File: src/rtl/nb_lch_loader_pkg.sv
// Shared decoder definitions: default word geometry and the loader FSM encoding.
package nb_lch_loader_pkg;

    localparam int LCH_DATA_W      = 48;
    localparam int LCH_ADDR_W      = 8;
    localparam int LCH_FRAME_WORDS = 200;

    typedef enum logic [1:0] {
        ST_IDLE = 2'b00,
        ST_FILL = 2'b01,
        ST_DONE = 2'b11
    } lch_state_t;

endpackage

File: src/rtl/nb_lch_loader_bank_tracker.sv
// Ping-pong bank occupancy: set when a frame lands, cleared in order as the consumer releases.
module nb_bank_tracker
    import nb_lch_loader_pkg::*;
(
    input  logic       clk,
    input  logic       reset,
    input  logic       set_full,
    input  logic       set_bank,
    input  logic       bank_release,
    output logic [1:0] banks_full
);

    logic       rel_bank;
    logic       rel_ok;
    logic [1:0] full_next;

    // A release with nothing stored is spurious and must not move the pointer.
    always_comb begin
        rel_ok    = bank_release && (banks_full != 2'b00);
        full_next = banks_full;
        if (rel_ok) begin
            full_next[rel_bank] = 1'b0;
        end
        if (set_full) begin
            full_next[set_bank] = 1'b1;
        end
    end

    always_ff @(posedge clk or negedge reset) begin
        if (!reset) begin
            banks_full <= 2'b00;
            rel_bank   <= 1'b0;
        end else begin
            banks_full <= full_next;
            rel_bank   <= rel_bank ^ rel_ok;
        end
    end

endmodule

File: src/rtl/nb_lch_loader.sv
// Channel-LLR loader: streams one frame into a free Lch bank and signals completion.
module nb_lch_loader
    import nb_lch_loader_pkg::*;
#(
    parameter int DATA_W      = LCH_DATA_W,
    parameter int ADDR_W      = LCH_ADDR_W,
    parameter int FRAME_WORDS = LCH_FRAME_WORDS
) (
    input  logic              clk,
    input  logic              reset,
    input  logic              in_valid,
    input  logic [DATA_W-1:0] in_data,
    output logic              in_ready,
    input  logic              bank_release,
    output logic              wr_en,
    output logic [ADDR_W:0]   wr_addr,
    output logic [DATA_W-1:0] wr_data,
    output logic              data_ready,
    output logic [1:0]        banks_full
);

    localparam logic [ADDR_W-1:0] LAST_IDX = ADDR_W'(FRAME_WORDS - 1);

    lch_state_t        state;
    lch_state_t        state_next;
    logic [ADDR_W-1:0] word_cnt;
    logic              wr_bank;
    logic              xfer;
    logic              done;

    always_ff @(posedge clk or negedge reset) begin
        if (!reset) begin
            state <= ST_IDLE;
        end else begin
            state <= state_next;
        end
    end

    always_comb begin
        state_next = state;
        unique case (state)
            ST_IDLE: if (!banks_full[wr_bank]) state_next = ST_FILL;
            ST_FILL: if (xfer && (word_cnt == LAST_IDX)) state_next = ST_DONE;
            ST_DONE: state_next = ST_IDLE;
            default: state_next = ST_IDLE;
        endcase
    end

    always_comb begin
        in_ready = (state == ST_FILL);
        done     = (state == ST_DONE);
    end

    assign xfer = in_valid && in_ready;

    // Counter is re-cleared every pass through IDLE, so the post-frame overshoot never leaks.
    always_ff @(posedge clk or negedge reset) begin
        if (!reset) begin
            word_cnt <= '0;
            wr_bank  <= 1'b0;
        end else begin
            if (state == ST_IDLE) begin
                word_cnt <= '0;
            end else if (xfer) begin
                word_cnt <= word_cnt + 1'b1;
            end
            if (done) begin
                wr_bank <= ~wr_bank;
            end
        end
    end

    // Write port is one cycle behind the accepted word; address/data hold between writes.
    always_ff @(posedge clk or negedge reset) begin
        if (!reset) begin
            wr_en      <= 1'b0;
            wr_addr    <= '0;
            wr_data    <= '0;
            data_ready <= 1'b0;
        end else begin
            wr_en      <= xfer;
            data_ready <= done;
            if (xfer) begin
                wr_addr <= {wr_bank, word_cnt};
                wr_data <= in_data;
            end
        end
    end

    nb_bank_tracker u_tracker (
        .clk          (clk),
        .reset        (reset),
        .set_full     (done),
        .set_bank     (wr_bank),
        .bank_release (bank_release),
        .banks_full   (banks_full)
    );

endmodule
File: config.mk
export PLATFORM = ihp-sg13g2
export DESIGN_NAME = nb_lch_loader
export DESIGN_NICKNAME = d
export VERILOG_FILES = /design/src/rtl/nb_lch_loader_pkg.sv /design/src/rtl/nb_lch_loader_bank_tracker.sv /design/src/rtl/nb_lch_loader.sv
export SDC_FILE = /design/constraint.sdc
export NUM_CORES = 1
export LEC_CHECK = 0
export ABC_AREA = 1
export BUFFER_PORTS_ARGS = -buffer_cell sg13g2_buf_2
export CORE_MARGIN = 20
export CORE_UTILIZATION = 53
export DETAILED_ROUTE_END_ITERATION = 12
export PLACE_DENSITY = 0.86
export SLEW_MARGIN = 20
export SYNTH_ARGS = -nofsm -noshare
export SYNTH_HDL_FRONTEND = slang
export SYNTH_SLANG_ARGS = --single-unit
File: constraint.sdc
create_clock -name clk -period 1.49 [get_ports clk]
set_input_delay 0.447 -clock clk [delete_from_list [all_inputs] [get_ports clk]]
set_output_delay 0.447 -clock clk [all_outputs]
set_load 0.02 [all_outputs]
# ---- Yosys cells after proc, flatten, opt, wreduce, memory -nomap -nowiden
# Index checks and enable logic that the tools add are counted.
dict set report totals {
  regBits 73
  in_bits 52
  word_cells 46
  out_inout_bits 62
}
dict set report op_classes {
  reduce_logical 9
  n_eq_ne 5
  mux 13
  bitwise 5
  add_sub_neg 1
  order_cmp 4
}
# op count
set ops {}
lappend ops {{8-bit two-way mux} 2}
lappend ops {{8-bit by 1-bit adder with 8-bit output, second input constant} 1}
lappend ops {{8-bit equality test, second input constant} 1}
lappend ops {{2-bit two-way mux} 4}
lappend ops {{1-bit logical AND} 5}
lappend ops {{1-bit by 2-bit less-than comparator with 1-bit output, second input constant} 2}
lappend ops {{1-bit two-way mux} 4}
lappend ops {{2-bit case mux with 2 select lines} 1}
lappend ops {{2-bit nonzero test} 2}
lappend ops {{2-bit bitwise AND} 1}
lappend ops {{1-bit demux with 1-bit select} 2}
lappend ops {{2-bit by 1-bit equality test with 1-bit output, second input constant} 1}
lappend ops {{2-bit equality test, second input constant} 1}
lappend ops {{1-bit >= comparator, second input constant} 2}
lappend ops {{2-bit logical NOT} 1}
lappend ops {{2-bit by 1-bit inequality test with 1-bit output, second input constant} 1}
lappend ops {{2-bit inequality test, second input constant} 1}
lappend ops {{2-bit NOT} 1}
lappend ops {{2-bit bitwise OR} 1}
lappend ops {{2-bit AND reduction} 1}
lappend ops {{1-bit NOT} 1}
lappend ops {{1-bit bitwise XOR} 1}

# ---- Logic depth before layout (Yosys ltp)
dict set report logic_depth {
  ltp_word 9
  ltp_mapped 7
  mapped_depth_nobuf 7
}

# ---- Cells and area by module
# From an unflattened synthesis, not the netlist that was laid out.
dict set report unflattened {
  cells_unflattened 207
  area_unflattened_um2 5481.2
}
# module n_inst area_each_um2 cells_each seq_area_each_um2
set modules_own_cells {}
lappend modules_own_cells {nb_lch_loader 1 5201.8 189 3429.2}
lappend modules_own_cells {nb_bank_tracker 1 279.4 18 147.0}

# ---- Worst setup path before layout
# OpenSTA, ideal clock, no wires.
dict set report synth_timing {
  kind {in2reg}
  startpoint {input port in_valid}
  endpoint {register wr_data[21]}
  setup_ps 122
  t_required_ps 1368
  path_stages 4
  setup_slack_ps 468
  n_path_buf 2
  arrival_time_ps 900
  cell_sequence {nand2_2 -> buf_4 -> buf_4 -> mux2_1}
}
dict set report synth_via {
  elab_chain_len 1
}
# item line_no
set synth_lines {}
lappend synth_lines {{start, declared} nb_lch_loader.sv:11} ;# input logic in_valid,
lappend synth_lines {{1-bit logical AND} nb_lch_loader.sv:54} ;# assign xfer = in_valid && in_ready;
lappend synth_lines {{end signal, assigned} nb_lch_loader.sv:85} ;# wr_data <= in_data;
lappend synth_lines {{end, declared} nb_lch_loader.sv:17} ;# output logic [DATA_W-1:0] wr_data,
# No other way between the ends.
# A chain may end at the register's enable or synchronous reset.

# ---- Worst setup path in the final report
dict set report layout_timing {
  startpoint {register state[0]}
  endpoint {output port in_ready}
}
dict set report layout_via {
  elab_chain_len 1
}
# item line_no
set layout_lines {}
lappend layout_lines {{start, declared} nb_lch_loader.sv:24} ;# lch_state_t state;
lappend layout_lines {{start signal, assigned} nb_lch_loader.sv:35} ;# state <= state_next;
lappend layout_lines {{2-bit by 1-bit equality test with 1-bit output} nb_lch_loader.sv:50} ;# in_ready = (state == ST_FILL);
lappend layout_lines {{end, declared} nb_lch_loader.sv:13} ;# output logic in_ready,
# No other way between the ends.

==> reports/qor.txt <==
Synth Instances -> 214
Critical Path RT -> 1040 ps
#FFs+latches synth -> 73
Final cycle utilization of the critical path -> 84.2%
Setup TNS -> 0 ps
Worst-Skew Late Latency -> 320 ps
Average size of a mapped cell -> 24.5 sq um
Post-synthesis sequential area ratio -> 68.3%
Crit Path Max Fanout -> 3
Top post-synthesis cells by area -> dfrbpq_1 (68%), mux2_1 (17%), nand2_1 (3.3%)
Top_reg_cell synth -> dfrbpq_1
CTS max path bufs -> 2
CTS Sinks -> 73
Final instance area -> 6790 sq um
Routed WL -> 11,100 um
Overall routing resource usage -> 7.84%
Clock skew -> 2.97 ps
Pwr dens -> 719 nW/um^2
Congestion Overflow GR -> 0
Core ar. -> 9340 sq um
Fillers -> 377
Number of global-route vias before repair -> 2,174
CTS Hold Bufs -> 0
Crit path max-delay family -> flip-flops
Largest net degree at the start of global routing -> 17
Initial DRC count -> 125
Share of layout cells above drive strength 1 -> 39.2%
Peak supply drop -> 7840 uV
Yosys top cell area share -> 68.3%
First-pass GRT wire length -> 16,400 um
Max Cap Viol -> 0
Clock slew at reported path FFs -> 30 ps
Crit Path Class -> register to output pin
Io pins -> 114
Distinct cells, synth -> 20
Most common cell in the netlist -> dfrbpq_1
Min Hold Slack -> 291 ps
DP HPWL -> 8950 um
Ant diodes -> 0
Die W -> 139 um
Synth Warn # -> 1
RSZ-0062 raised after global routing -> no
Inserted Clock Buffers -> 17
Worst setup EP type -> output pin
Worst setup SP type -> register
Slew @ Worst Pin -> 225 ps
Slowest cell delay on critical path -> 190 ps
# DRC -> 0
CTS tree -> done
Final max-slew violation count -> 0
Total Power -> 4.89 mW
Initial antenna violation count -> 0
Worst path cell trace -> inv_1 -> nor2_2 -> buf_2
Cell Area, Placed -> 6360 sq um
Failing checks -> fanout limit
Well Taps -> 0
Status -> finished, violations left
Gpl congestion -> 0.562
Vias per cell -> 5.73
Max-fanout violation count -> 1
Post-route ant nets -> 0
Hold WC Path Type -> register to register
Crit path DAT -> 810 ps
Chip height -> 139 um
Critical-path top delay cell -> dfrbpq_1
DIE AREA -> 19,400 sq um
Post-synth top cells -> dfrbpq_1 (73), mux2_1 (49), nand2_1 (24)
Nets -> 414
Vias -> 2,104
Root Driver -> buf_4
Setup Viol. Count Final -> 0
Leakage -> 217 nW
Initial Util -> 56.1%
Drt pass-1 iters -> 4
Period minus WS final -> 1250 ps
Mapped Nets -> 266
Worst Path Buf+Inv -> 2
Postcts setup bufs -> 0
Htree depth -> 4
Max_slew headroom -> 91.0%
Port Buffers -> 113
Endpoints failing hold -> 0
WL/cell -> 30.3 um
Post-synthesis to final-layout area growth -> 29.7%
Row cnt -> 25
F_max -> 0.797 GHz
Post_cts resized -> 0
Post-synth top area cell -> dfrbpq_1
Mapped Area -> 5240 sq um
Final Util -> 72.7%
==> power breakdown <==
part | total (mW) | switching, mW | internal [mW]
clock network | 1.34 | 0.520 | 0.821
registers | 2.99 | 0.0864 | 2.90
logic | 0.559 | 0.306 | 0.253
total | 4.89 | 0.912 | 3.97
==> logic make-up after synthesis <==
| logic type | after synthesis | share of synthesized area, % |
|---|---|---|
| compound gates | 20 | 3.64 |
| buf+inv | 23 | 3.39 |
| xor+xnor | 2 | 0.554 |
| simple gates | 47 | 7.17 |
| mux | 49 | 17.0 |
| flops | 73 | 68.3 |
==> tightest hold or removal path, stage by stage (launching register included) <==
cell      delay (ps)
dfrbpq_1         180
inv_1             30
a21oi_1           50
==> worst paths after layout <==
kind	from	endpoint	slack [ps]	depth (start not counted)
max	state[0]	in_ready	240	3
max in group asynchronous	reset	word_cnt[4]	690	3
max reg2reg	state[0]	wr_data[36]	390	6
min reg2reg	wr_addr[0]	wr_addr[0]	290	2
min	wr_addr[0]	wr_addr[0]	290	2
min in group asynchronous	reset	wr_data[38]	340	1
==> area by class of cell <==
type                            instances  area, sq um  share of cell area, %
Clock inverter                          7         38.1                  0.561
Inverter                               16         88.9                   1.31
Multi-Input combinational cell        118         1480                   21.9
Sequential cell                        73         3580                   52.7
Timing Repair Buffer                  136         1210                   17.8
Clock buffer                           17          392                   5.77
==> layout by cell type (no fill, tap or decap) <==
| cell type | n |
|---|---|
| buf_2 | 124 |
| dfrbpq_1 | 73 |
| mux2_1 | 49 |
| nand2_1 | 24 |
| inv_1 | 22 |
| buf_8 | 16 |
| o21ai_1 | 14 |
| buf_1 | 12 |
| nor2_1 | 7 |
| nand3_1 | 5 |
| nor3_1 | 4 |
| nor2b_1 | 4 |
| a21oi_1 | 3 |
| xnor2_1 | 2 |
| a21o_1 | 2 |
| nor2_2 | 1 |
| nand2_2 | 1 |
| inv_2 | 1 |
| a22oi_1 | 1 |
| nand4_1 | 1 |
| buf_4 | 1 |
==> flip-flops by register name, summed over array words and instances (netlist names) <==
| name | cells |
|---|---|
| word_cnt | 8 |
| wr_bank | 1 |
| wr_data | 48 |
| u_tracker.rel_bank | 1 |
| wr_en | 1 |
| data_ready | 1 |
| state | 2 |
| wr_addr | 9 |
| u_tracker.banks_full | 2 |
==> stage by stage <==
stage	cells	setup slack [ps]
after floorplan	214	468
after global placement	343	292
after detailed placement	343	252
after CTS	367	208
after global routing	367	165
final	367	235
==> per-layer routing <==
| metal | part of all wire (%) | routed length, um | vias up | GRT usage (%) |
|---|---|---|---|---|
| Metal5 | 0 | 0 | - | 0 |
| Metal4 | 2.3 | 252 | 0 | 0.432 |
| Metal3 | 40 | 4410 | 33 | 11.3 |
| Metal2 | 58 | 6470 | 986 | 21.0 |
| Metal1 | - | - | 1085 | - |
Power figures use the tool's default switching activity.
